==> src/rtl/fc_layer_ctrl.sv <==
// Input-vector sequencer for a layer of fc_neuron instances: streams words with ROM addresses,
// issues the bias step, then holds valid_o until the next layer takes it. Optional FC_CTRL_STALL_CNT_EN.
module fc_layer_ctrl #(
    parameter int WORD_SIZE             = 16,
    parameter int PREVIOUS_LAYER_HEIGHT = 4,
    parameter int LU_LATENCY            = 1
) (
    input  logic                                       clk_i,
    input  logic                                       reset_n_i,
    input  logic [WORD_SIZE-1:0]                       data_i,
    input  logic                                       valid_i,
    output logic                                       ready_o,
    output logic [$clog2(PREVIOUS_LAYER_HEIGHT+1)-1:0] mem_addr_o,
    output logic [WORD_SIZE-1:0]                       data_o,
    output logic                                       sum_en_o,
    output logic                                       add_bias_o,
    output logic                                       valid_o,
    input  logic                                       ready_i,
    output logic                                       busy_o
`ifdef FC_CTRL_STALL_CNT_EN
    ,
    output logic [15:0]                                stall_cnt_o
`endif
);

    localparam int AW = $clog2(PREVIOUS_LAYER_HEIGHT + 1);
    localparam int LW = $clog2(LU_LATENCY + 1);

    typedef enum logic [2:0] {S_IDLE, S_LOAD, S_BIAS, S_WAIT, S_OUT} state_t;

    state_t               state_q, state_d;
    logic [AW-1:0]        count_q, count_d;
    logic [LW-1:0]        wait_q, wait_d;
    logic [WORD_SIZE-1:0] data_q, data_d;
    logic                 sum_en_q, sum_en_d;
    logic                 add_bias_q, add_bias_d;
    logic                 valid_q, valid_d;
    logic                 hs;

    assign ready_o    = (state_q == S_IDLE) || (state_q == S_LOAD);
    assign busy_o     = (state_q != S_IDLE);
    assign data_o     = data_q;
    assign sum_en_o   = sum_en_q;
    assign add_bias_o = add_bias_q;
    assign valid_o    = valid_q;
    assign hs         = valid_i & ready_o;

    always_comb begin
        if (ready_o)
            mem_addr_o = count_q;
        else if (state_q == S_BIAS)
            mem_addr_o = AW'(PREVIOUS_LAYER_HEIGHT);
        else
            mem_addr_o = '0;
    end

    always_comb begin
        state_d    = state_q;
        count_d    = count_q;
        wait_d     = wait_q;
        data_d     = hs ? data_i : data_q;
        // data/sum_en trail the address by one cycle to line up with the neuron ROM read
        sum_en_d   = hs;
        add_bias_d = 1'b0;
        valid_d    = 1'b0;
        case (state_q)
            S_IDLE: begin
                if (hs) begin
                    if (PREVIOUS_LAYER_HEIGHT == 1) begin
                        state_d = S_BIAS;
                    end else begin
                        state_d = S_LOAD;
                        count_d = AW'(1);
                    end
                end
            end
            S_LOAD: begin
                if (hs) begin
                    if (count_q == AW'(PREVIOUS_LAYER_HEIGHT - 1)) begin
                        state_d = S_BIAS;
                        count_d = '0;
                    end else begin
                        count_d = count_q + AW'(1);
                    end
                end
            end
            S_BIAS: begin
                state_d    = S_WAIT;
                add_bias_d = 1'b1;
                wait_d     = LW'(LU_LATENCY);
            end
            S_WAIT: begin
                if (wait_q <= LW'(1)) begin
                    state_d = S_OUT;
                    valid_d = 1'b1;
                    wait_d  = '0;
                end else begin
                    wait_d = wait_q - LW'(1);
                end
            end
            S_OUT: begin
                valid_d = ~ready_i;
                if (ready_i)
                    state_d = S_IDLE;
            end
            default: state_d = S_IDLE;
        endcase
    end

`ifdef FC_CTRL_STALL_CNT_EN
    logic [15:0] stall_q, stall_d;
    assign stall_cnt_o = stall_q;

    always_comb begin
        stall_d = stall_q;
        if (state_q == S_IDLE && hs)
            stall_d = '0;
        else if (((state_q == S_LOAD && !valid_i) || (state_q == S_OUT && !ready_i))
                 && stall_q != 16'hFFFF)
            stall_d = stall_q + 16'd1;
    end

    always_ff @(posedge clk_i or negedge reset_n_i) begin
        if (!reset_n_i)
            stall_q <= '0;
        else
            stall_q <= stall_d;
    end
`endif

    always_ff @(posedge clk_i or negedge reset_n_i) begin
        if (!reset_n_i) begin
            state_q    <= S_IDLE;
            count_q    <= '0;
            wait_q     <= '0;
            data_q     <= '0;
            sum_en_q   <= 1'b0;
            add_bias_q <= 1'b0;
            valid_q    <= 1'b0;
        end else begin
            state_q    <= state_d;
            count_q    <= count_d;
            wait_q     <= wait_d;
            data_q     <= data_d;
            sum_en_q   <= sum_en_d;
            add_bias_q <= add_bias_d;
            valid_q    <= valid_d;
        end
    end

endmodule

==> config.mk <==
export PLATFORM = asap7
export DESIGN_NAME = fc_layer_ctrl
export DESIGN_NICKNAME = d
export VERILOG_FILES = /design/src/rtl/fc_layer_ctrl.sv
export SDC_FILE = /design/constraint.sdc
export NUM_CORES = 1
export LEC_CHECK = 0
export ABC_AREA = 1
export BUFFER_PORTS_ARGS = -buffer_cell BUFx2_ASAP7_75t_R
export CORE_MARGIN = 1
export CORE_UTILIZATION = 45
export CORNER = WC
export CTS_BUF_LIST = BUFx2_ASAP7_75t_R BUFx4_ASAP7_75t_R BUFx8_ASAP7_75t_R
export DETAILED_ROUTE_END_ITERATION = 6
export GPL_TIMING_DRIVEN = 0
export HOLD_SLACK_MARGIN = 15.0
export PLACE_DENSITY = 0.72
export SKIP_CTS_REPAIR_TIMING = 1
export SYNTH_ARGS = -nofsm -noshare
export SYNTH_HDL_FRONTEND = slang
export SYNTH_SLANG_ARGS = --single-unit
==> constraint.sdc <==
# times in ps, capacitances in fF
create_clock -name clk_i -period 340 [get_ports clk_i]
set_input_delay 17 -clock clk_i [delete_from_list [all_inputs] [get_ports clk_i]]
set_output_delay 17 -clock clk_i [all_outputs]
set_load 0.5 [all_outputs]
# --- Word-level counts from Yosys, hierarchy flattened ---
# Index checks and enable logic that the tools add are counted.
# Widths: inputs -> output; s select.
op_classes:
  add_sub_neg: 1
  n_eq_ne: 9
  mux: 12
  bitwise_logic: 2
  reduce_logical: 6
op_table:
  columns: ["operator", "count"]
  rows:
  - ["$mux 3", 8]
  - ["$pmux 3 s5", 1]
  - ["$eq 3x2->1 const B", 3]
  - ["$ne 2x2->1 const B", 3]
  - ["$pmux 3 s2", 1]
  - ["$reduce_and 4->1", 1]
  - ["$add 3x1->3 const B", 1]
  - ["$eq 3x1->1 const B", 1]
  - ["$eq 3x3->1 const B", 1]
  - ["$logic_not 3->1", 1]
  - ["$reduce_and 3->1", 1]
  - ["$reduce_bool 3->1", 1]
  - ["$ne 2x1->1 const B", 1]
  - ["$pmux 1 s2", 1]
  - ["$reduce_bool 2->1", 1]
  - ["$and 1x1->1", 1]
  - ["$logic_or 1x1->1", 1]
  - ["$mux 1", 1]
  - ["$not 1->1", 1]
totals:
  regBits: 25
  in_bits: 20
  out_inout_bits: 24
  elab_cells: 36

# --- Logic depth before layout (Yosys ltp) ---
# Gate-level depths: netlist (run 1).
logic_depth:
  word_depth: 5
  depth_mapped: 6

# --- Least setup slack after synthesis (run 1) ---
# Ideal clock, no wire load.
synth_path:
  kind: "reg-to-reg"
  startpoint: "reg state_q[1]"
  endpoint: "reg state_q[1]"
  t_arrival_ps: 274.7
  required_time_ps: 306.1
  slack_ps: 31.5
  path_stages_with_launch: 7
  path_buffers: 1
  path_cell_list: "DFFASRHQNx1 -> BUFx6f -> AND2x2 -> NAND2x1 -> NAND2x1 -> NOR2x1 -> AND2x2"
synth_between:
  elab_chain_len: 5
  elab_cells_between_ends: 13
  cone_classes: "8 x eq/ne; 1 x mux; 1 x bitwise; 3 x reduce/logical"
synth_rtl:
  columns: ["item", "line", "text"]
  rows:
  - ["start: declaration", "31", "state_t state_q, state_d;"]
  - ["start signal: assignment", "141", "state_q <= state_d;"]
  - ["$eq 3x1->1 / $logic_not 3->1 (equally long branches)", "40, 66", null]
  - ["$logic_or 1x1->1", "40", "assign ready_o = (state_q == S_IDLE) || (state_q == S_LOAD);"]
  - ["$and 1x1->1", "46", "assign hs = valid_i & ready_o;"]
  - ["$ne 2x2->1 (no source line)", null, null]
  - ["$reduce_and 4->1 (no source line)", null, null]
# Several ways; a longest one is shown, not always the timed one.
# A chain may end at the register's enable or synchronous reset.

# --- Final worst setup path (run 1) ---
layout_path:
  startpoint: "reg state_q[2]"
  endpoint: "out mem_addr_o[2]"
layout_between:
  elab_chain_len: 3
  elab_cells_between_ends: 6
  cone_classes: "2 x eq/ne; 2 x mux; 2 x reduce/logical"
layout_rtl:
  columns: ["item", "line", "text"]
  rows:
  - ["$eq 3x2->1 (tied with other cells)", null, null]
  - ["$mux 3 / $logic_or 1x1->1 (equally long branches)", "51, 40", null]
  - ["$mux 3 (*)", "49", "if (ready_o)"]
  - ["end: declaration", "13", "output logic [$clog2(PREVIOUS_LAYER_HEIGHT+1)-1:0] mem_addr_o,"]
# Every way passes the cells marked *; elsewhere a longest branch is shown, timed or not.

==> run metrics, run 1 <==
status finished, violations left; failing checks setup timing; Max Fclk 2.85 GHz; Seq pwr share 35.8%; dpl hpwl 256 um; # setup viols final 2; WL M2 134 um; worst-path fanout max 6; GRT Util Overall 6.19%; routed wl M3 198 um; CTS clk-pin slew, worst paths 63 ps; I/O Buffers 43; HP Class input port to flop; Util after Layout 71.4%; Fin. Hold Viols 0; first-pass GRT wire length 547 um; highest ir drop seen on vdd 4.41 mV; Int Pwr 0.237 mW; min Tclk post-route 351 ps; CTS sink cnt 25; P_sw 0.129 mW; CP Class flop to primary output; combinational power share 56.4%; Max Cap Violations 0; Synth cell types 17; Initial Util 46.0%; Core Rows 23; Critical Path End Type primary output; pin count of the biggest net entering global routing 26; RSZ-0062 raised after global routing yes; number of top-level pins 44; fraction of final layout cells sized beyond drive strength 1 52.7%; root buffer cell BUFx2; Routed M4 length 34 um; die height 8.31 um; RePlAce Congestion 0.484; number of global-route vias before repair 1,272; Die X 8.31 um; die area 69.0 um2; gr ovfl total 0; Post-Syn Area 17.9 um2; # DRC 0; Critical Path AT 334 ps; Crit path required time 323 ps; Area Growth Syn to Fin 55.2%; slack of the critical path -10.9 ps; leakage 278 nW; worst rel slew slack 46.8%; htree depth 1; Worst-Margin Slew 170 ps; Initial DRC Count 26; Tcrit/Tclk final 103%; yosys warns 1; drt wl/cell 1.34 um; Synth Instances 119; Startpoint Class flop; Nets 264; clock power share 7.9%; Slowest Stage Delay on Critical Path 106 ps; sequential fraction of the synthesis area 53.0%; Final ANT Viol Nets 0; number of diodes 0; CP max stage cell DFFASRHQNx1; Worst Skew 6.63 ps; Avg Vias per Cell 4.98; #FFs+latches synth 25; DR pass1 iterations 2; CP cell instances BUFx6f > NAND2x2 > NOR2x1 > AO21x1 > BUFx3; Clock Path Buffers 2; Pins Over Slew Limit 0; total CTS buffers 3; Worst-Skew Late Latency 72 ps; via count 1,440; Hold Slack 18.6 ps; Switching Share 35.2%; syn_area_per_cell 0.150 um2; TritonCTS clock tree built; PwrDens 13,200 nW/um2; Core Area 38.9 um2; final wirelength 388 um
state kept, by name (all words and copies together) (netlist names):
signal,cells
data_o,16
count_q,3
valid_o,1
add_bias_o,1
sum_en_o,1
state_q,3
cell type report:
type,count,area (um2)
fillers,208,11.1
flip-flops and latches,25,9.48
repair buffers,96,7.01
multi-input cells,63,6.27
well taps,46,1.34
plain buffers,6,1.22
tie cells,25,1.09
inverters,24,1.05
clock buffers,4,0.292
worst max-delay path, delay by kind of cell, from the launching register on:
kind	cells	cell delay [ps]
buffers and inverters	2	66
AOI/OAI and AO/OA	1	38
and+or+nand+nor	2	50
DFF	1	106
cells in the mapped netlist:
master       number  share of area (%)
AND2x2            4                2.0
AND3x1            2               0.98
AND3x2            1               0.57
AO21x1            7                3.4
AO21x2           13                7.4
AOI21x1           3                2.0
BUFx12f           3                4.4
BUFx6f            3                2.4
DFFASRHQNx1      25                 53
INVx1            24                5.9
NAND2x1           6                2.9
NAND3x1           2                1.8
NOR2x1           21                 10
NOR3x1            1               0.90
OA21x2            1               0.57
OAI21x1           2                1.3
TIEHIx1           1               0.24
worst paths after layout:
| kind | cells past startpoint | slack [ps] | endpoint | startpoint |
|---|---|---|---|---|
| setup reg to reg | 7 | -0.4 | data_o[14] | state_q[2] |
| max in group asynchronous | 4 | 264 | valid_o | reset_n_i |
| hold / removal | 4 | 19 | data_o[15] | data_i[15] |
| setup / recovery | 5 | -11 | mem_addr_o[2] | state_q[2] |
| min in group asynchronous | 4 | 31 | data_o[1] | reset_n_i |
| hold reg to reg | 1 | 85 | count_q[2] | count_q[2] |
stage by stage:
stage | instances | power [mW] | setup WS, ps | cell area [um2] | TNS [ps]
6_report | 289 | 0.367 | -10.9 | 27.8 | -11.3
2_1_floorplan | 143 | 0.263 | 31.5 | 18.9 | 0
5_1_grt | 289 | 0.381 | -20.8 | 27.8 | -46.8
3_5_place_dp | 232 | 0.315 | 13.4 | 23.4 | 0
4_1_cts | 236 | 0.344 | -31.7 | 23.7 | -31.7
3_3_place_gp | 232 | 0.312 | 19.2 | 23.4 | 0
per-layer routing:
metal	track usage, %	part of all wire (%)
M7	0	0
M6	0	0
M5	2.50	5.4
M4	2.32	8.8
M3	13.0	51
M2	12.5	35
cell usage in the layout (no fill, tap or decap):
master,netlist,layout
NAND2x1,6,4
AOI21x1,3,3
DFFASRHQNx1,25,25
AO21x2,13,13
AND3x1,2,2
BUFx2,0,99
NAND3x1,2,2
INVx1,24,24
TIEHIx1,1,25
BUFx3,0,1
NOR2x2,0,1
NAND2x2,0,2
OAI21x1,2,2
NOR3x1,1,1
OA21x2,1,1
AO21x1,7,7
BUFx6f,3,3
AND2x2,4,4
BUFx12f,3,3
NOR2x1,21,20
AND3x2,1,1
cell families after synthesis:
group / share of synthesized area (%)
AOI/OAI and AO/OA: 14.7
buffers and inverters: 12.7
DFF: 53.0
other: 0.244
and+or+nand+nor: 19.4
power groups by stage:
| stage | clock network [mW] | registers [mW] | logic [mW] |
|---|---|---|---|
| floorplan | 0 | 0.131 | 0.132 |
| global route | 0.0306 | 0.133 | 0.217 |
| detailed placement | 0 | 0.134 | 0.182 |
| CTS | 0.0293 | 0.132 | 0.183 |
| global placement | 0 | 0.133 | 0.179 |
| finish | 0.0288 | 0.131 | 0.207 |
Power figures use the tool's default switching activity.
==> run 2, diff against run 1 <==
Settings changed: ABC_AREA 1 to unset, PLACE_DENSITY 0.72 to 0.73.
==> run 2 against run 1 <==
Effect of this change: the run still ends with setup timing unresolved; critical endpoint is now count_q[1]; wire length decreased by 12%; total power decreased by 4.8%; sequential power decreased by 5%.
==> run metrics, run 2 <==
failing checks setup timing; leakage 255 nW (-8.4%); Compound-Gate Fraction of Synth Area 14.8% (+0.16 points); cell with the most instances after synthesis DFFASRHQNx1; # DRC 0 (unchanged); total CTS buffers 3 (unchanged); worst path bufs/invs 3 (+1); I/O Buffers 43 (unchanged); CTS clk-pin slew, worst paths 61 ps (about the same); RePlAce Congestion 0.528 (+9.2%); number of flip-flops in the largest register 16 (unchanged); commonest cells after routing, fill and taps aside BUFx2 (93), DFFASRHQNx1 (25), TIEHIx1 (25), INVx1 (24), AND2x2 (18); Worst Skew 5.52 ps (-1.11 ps); slack of the critical path -13.9 ps (-2.96 ps); die area 65.5 um2 (-5.0%); RSZ-0062 raised after global routing yes; yosys warns 1 (unchanged); synth cell count leaders DFFASRHQNx1 (25), INVx1 (24), AND2x2 (18), AO21x1 (17); Setup crit start state_q[1]; CP cell instances BUFx2 > NAND3x2 > INVx3 > BUFx6f > OA211x2 > AOI21x1; adder-cell share of the synthesized area 0% (unchanged); Synth cell types 19 (+2); final wirelength 341 um (-12%); syn_area_per_cell 0.147 um2 (-2.5%); Area Growth Syn to Fin 54.4%; biggest area consumer among synthesized cells DFFASRHQNx1; Critical Path AT 406 ps (+72 ps); GRT Util Overall 5.86% (-0.32 points); Slowest Stage Delay on Critical Path 126 ps (+20 ps); Crit Reg-Reg Startpoint state_q[1]; Crit path required time 392 ps (+69 ps); fraction of final layout cells sized beyond drive strength 1 55.2% (+2.5 points); Core Rows 22 (-4.3%); pin count of the biggest net entering global routing 26 (unchanged); Startpoint Class flop; Initial DRC Count 43 (+65%); asr flop ratio synth 100% (unchanged); Reg2Reg Setup Slack -14 ps (-13 ps); r2r endpoint count_q[1]; PwrDens 13,500 nW/um2 (+2.5%); worst-path fanout max 10 (+4); TritonCTS clock tree built; Final ANT Viol Nets 0 (unchanged); Fin. Hold Viols 0 (unchanged); routed wl M3 180 um (-9.1%); drt wl/cell 1.24 um (-7.3%); CTS sink cnt 25 (unchanged); largest family of logic cells by synthesized area simple AND/OR/NAND/NOR gates; htree depth 1 (unchanged); Largest delay share family, worst path flip-flops; Tcrit/Tclk final 104% (+0.87 points); via count 1,355 (-5.9%); post-synth top area share 56.7% (+3.7 points); Synth Flop Type DFFASRHQNx1; Synth Instances 114 (-4.2%); # setup viols final 3 (+1); HP Class input port to flop; WL M2 109 um (-19%); Routed M4 length 32 um (-5.9%); CP Class flop to flop; Worst-Margin Slew 165 ps (-5.14 ps); most common cell after layout, fill and taps aside BUFx2; number of diodes 0 (unchanged); Die X 8.09 um (-2.6%); Simple-Gate Fraction of Synth Area 17.5% (-1.9 points); Max Cap Violations 0 (unchanged); die height 8.09 um (-2.6%); Util after Layout 71.8% (+0.43 points); Critical Path End Type flop; Clock Path Buffers 2 (unchanged); number of top-level pins 44 (unchanged); first-pass GRT wire length 494 um (-9.7%); #FFs+latches synth 25 (unchanged); dpl hpwl 235 um (-8.3%); non-filler cells, final 274 (-5.2%); post-synthesis xor/xnor area fraction 0% (unchanged); DR pass1 iterations 2 (unchanged); synth top area cells DFFASRHQNx1 (57%), AND2x2 (9.4%), AO21x1 (8.9%), INVx1 (6.3%), BUFx6f (2.6%); Core Area 35.9 um2 (-7.6%); reg2reg path depth 6 (-1); cell count after placement 225 (-3.0%); worst hold path startpoint ready_i; worst rel slew slack 48.4% (+1.6 points); CP max stage cell DFFASRHQNx1; Initial Util 46.5% (+0.52 points); status finished, violations left; Nets 251 (-4.9%); min Tclk post-route 354 ps (+2.96 ps); Hold Path End state_q[2]; Pins Over Slew Limit 0 (unchanged); root buffer cell BUFx2; Avg Vias per Cell 4.95 (-0.75%); gr ovfl total 0 (unchanged); Worst-Skew Late Latency 72 ps (about the same); Post-Syn Area 16.7 um2 (-6.6%); hold depth 5 (+1); sequential fraction of the synthesis area 56.7% (+3.7 points); highest ir drop seen on vdd 4.26 mV (-3.4%); Max Fclk 2.83 GHz (-0.84%); number of global-route vias before repair 1,182 (-7.1%)
[run 2: cell families (layout without fill, tap and decap cells)]
kind of cell / Yosys count / after routing
AO/OA/AOI/OAI: 26 / 26
buffers and inverters: 31 / 123
flip-flops: 25 / 25
other: 1 / 25
AND/OR/NAND/NOR: 31 / 31
[run 2: area by class of cell]
| type | instances | area, um2 |
|---|---|---|
| sequential | 25 | 9.48 |
| fill | 202 | 10.1 |
| tie | 25 | 1.09 |
| tap | 44 | 1.28 |
| buffer | 5 | 0.598 |
| multi-input combinational | 57 | 5.42 |
| inverter | 25 | 1.12 |
| timing repair buffer | 89 | 6.50 |
| clock buffer | 4 | 0.292 |
[run 2: worst max path at each step]
stage / endpoint / slack [ps] / depth (start not counted)
3_3_place_gp: count_q[1] / -15 / 5
5_1_grt: mem_addr_o[2] / -28 / 4
2_1_floorplan: count_q[1] / 1 / 5
4_1_cts: mem_addr_o[2] / -52 / 5
6_report: count_q[1] / -14 / 6
3_5_place_dp: count_q[1] / -18 / 5
[run 2: worst register-to-register path: cells and delay by family (launching register included)]
kind	cells	stage delay, ps
buf+inv	3	104
flops	1	126
simple gates	1	29
compound gates	2	76
[run 2: per-layer routing]
metal	vias up	track usage (%)	share of wire, %
M1	547	-	-
M2	705	11.7	32
M3	74	11.4	53
M4	29	2.50	9.4
M5	0	3.41	5.6
M6	0	0	0
M7	-	0	0
[run 2: metrics by stage]
stage / hold WS [ps] / TNS [ps] / total power, mW / cell area [um2] / worst slack [ps]
3_3_place_gp: 53.8 / -14.9 / 0.305 / 22.2 / -14.9
5_1_grt: 14.4 / -100 / 0.363 / 25.8 / -27.8
3_5_place_dp: 55.1 / -19.8 / 0.308 / 22.2 / -18.2
4_1_cts: -39.9 / -108 / 0.336 / 22.5 / -52.5
6_report: 17.9 / -24.0 / 0.349 / 25.8 / -13.9
2_1_floorplan: -11.2 / 0 / 0.251 / 17.8 / 0.963
[run 2: where the power goes]
group	switching (mW)	internal, mW
sequential	0.0125	0.113
combinational	0.0865	0.108
clock	0.0195	0.00936
==> run 3, diff against run 2 <==
Settings changed: CORE_MARGIN 1 to 2.
==> run 3 against run 2 <==
Effect of this change: cell area grew 3.2%; sequential share of layout area decreased by 1.1 points; combinational power up 10%; the run still ends with setup timing unresolved; fmax is 3.7% higher; sequential power about the same; critical endpoint is now mem_addr_o[2]; total power rose by 6.1%; largest power group unchanged.
==> run metrics, run 3 (synthesis gave the netlist of run 2 again) <==
first-pass GRT wire length 547 um (+11%); commonest cells after routing, fill and taps aside BUFx2 (100), DFFASRHQNx1 (25), TIEHIx1 (25), INVx1 (24); Critical Path AT 324 ps (-82 ps); number of top-level pins 44 (unchanged); Critical Path End Type primary output; via count 1,409 (+4.0%); GRT Max-Usage Layer M3; HP Class input port to flop; Fin. Hold Viols 0 (unchanged); Tcrit/Tclk final 100% (-3.7 points); die height 10.1 um (+25%); number of flip-flops in the largest register 16 (unchanged); Switching Share 33.9% (-0.092 points); Worst Skew 8.22 ps (+2.71 ps); # fillers 171 (-15%); GR Util M2 7.81% (-3.9 points); Seq pwr share 33.8% (-2.1 points); dpl ws -18.9 ps (-0.715 ps); RSZ-0062 raised after global routing yes; final wirelength 382 um (+12%); clock power share 8.1% (-0.2 points); CTS sink cnt 25 (unchanged); root buffer cell BUFx2; Die X 10.1 um (+25%); cell count after placement 223 (-0.89%); CP Class flop to primary output; Area Growth Syn to Fin 59.3%; Register Area 9.48 um2 (unchanged); post-route cell area 26.6 um2 (+3.2%); worst path bufs/invs 2 (-1); CP max stage cell DFFASRHQNx1; die area 102 um2 (+56%); number of global-route vias before repair 1,189 (+0.59%); leakage 269 nW (+5.4%); slack of the critical path -1.32 ps (+12.6 ps); fraction of final layout cells sized beyond drive strength 1 57.1% (+1.9 points); status finished, violations left; TritonCTS clock tree built; worst-path fanout max 6 (-4); highest ir drop seen on vdd 4.45 mV (+4.6%); Pins Over Slew Limit 0 (unchanged); pin count of the biggest net entering global routing 26 (unchanged); Final ANT Viol Nets 0 (unchanged); Core Rows 21 (-4.5%); most common cell after layout, fill and taps aside BUFx2; # DRC 0 (unchanged); DR pass1 iterations 4 (+2); grt M4 use 2.49% (-0.0029 points); htree depth 1 (unchanged); Initial DRC Count 24 (-44%); Worst-Margin Slew 161 ps (-4.41 ps); Initial Util 49.2% (+2.7 points); Worst-Skew Late Latency 76 ps (+4 ps); total CTS buffers 3 (unchanged); Core Area 34.0 um2 (-5.4%); # setup viols final 2 (-1); number of diodes 0 (unchanged); Int Pwr 0.245 mW (+6.2%); I/O Buffers 43 (unchanged); min Tclk post-route 341 ps (-12.6 ps); Slowest Stage Delay on Critical Path 115 ps (-11 ps); M3 Resource Use GR 7.97% (-3.4 points); Crit path required time 323 ps (-69 ps); failing checks setup timing; Hold Slack 21.7 ps (+3.73 ps); worst rel slew slack 49.8% (+1.4 points); combinational power share 58.2% (+2.4 points); dpl hpwl 270 um (+15%); CTS clk-pin slew, worst paths 67 ps (+6 ps); Startpoint Class flop; Placed Instance Area 22.1 um2 (-0.26%); RePlAce Congestion 0.511 (-3.3%); Clock Path Buffers 2 (unchanged); GRT Util Overall 4.24% (-1.6 points); CP cell instances BUFx3 > AND2x4 > AO21x1 > BUFx3; Max Fclk 2.93 GHz (+3.7%); area of the multi-input gates 5.48 um2 (+1.1%); Max Cap Violations 0 (unchanged); CP dominant cell by count BUFx3; drt wl/cell 1.35 um (+8.8%); Largest delay share family, worst path flip-flops; P_sw 0.125 mW (+5.8%); gr ovfl total 0 (unchanged); Nets 261 (+4.0%); Avg Vias per Cell 5.00 (+1.0%); PwrDens 13,900 nW/um2 (+2.7%); non-filler cells, final 282 (+2.9%)
-- run 3: layer usage --
layer,share of wire [%],wire length (um)
M7,0,0
M6,0,0
M5,6.8,26
M4,12,47
M3,50,192
M2,30,116
-- run 3: stage by stage --
step / power, mW / util, % / TNS (ps)
5_1_grt: 0.388 / 78.3 / -38.8
3_3_place_gp: 0.307 / 65.1 / -15.5
2_1_floorplan: 0.251 / - / 0
6_report: 0.370 / 78.3 / -1.33
3_5_place_dp: 0.310 / 65.1 / -19.5
4_1_cts: 0.339 / 66.0 / -137
-- run 3: final timing paths --
| path | startpoint | end | slack [ps] | cells past startpoint |
|---|---|---|---|---|
| worst max-delay path | state_q[1] | mem_addr_o[2] | -1 | 4 |
| max in group asynchronous | reset_n_i | sum_en_o | 271 | 4 |
| min in group asynchronous | reset_n_i | count_q[2] | 23 | 4 |
| worst min-delay path | valid_i | state_q[0] | 22 | 5 |
| worst max register to register | state_q[1] | count_q[1] | 4 | 6 |
| worst min register to register | count_q[1] | count_q[1] | 89 | 1 |
-- run 3: final cells by class --
type	count	share of cell area (%)
Sequential cell	25	35.6
Timing Repair Buffer	99	27.3
Multi-Input combinational cell	57	20.6
Tap cell	42	4.60
Inverter	25	4.22
Tie cell	25	4.11
Buffer	5	2.46
Clock buffer	3	0.821
Clock inverter	1	0.329
-- run 3: power groups by stage --
stage          combinational [mW]  clock (mW)  sequential, mW
6_report                    0.215      0.0298           0.125
5_1_grt                     0.229      0.0318           0.127
4_1_cts                     0.182      0.0305           0.127
3_5_place_dp                0.181           0           0.129
3_3_place_gp                0.179           0           0.129
2_1_floorplan               0.124           0           0.127
-- run 3: tightest hold or removal path, delay by kind of cell --
family,cells,cell delay (ps)
and+or+nand+nor,1,11
AOI/OAI and AO/OA,1,17
buffers and inverters,3,87
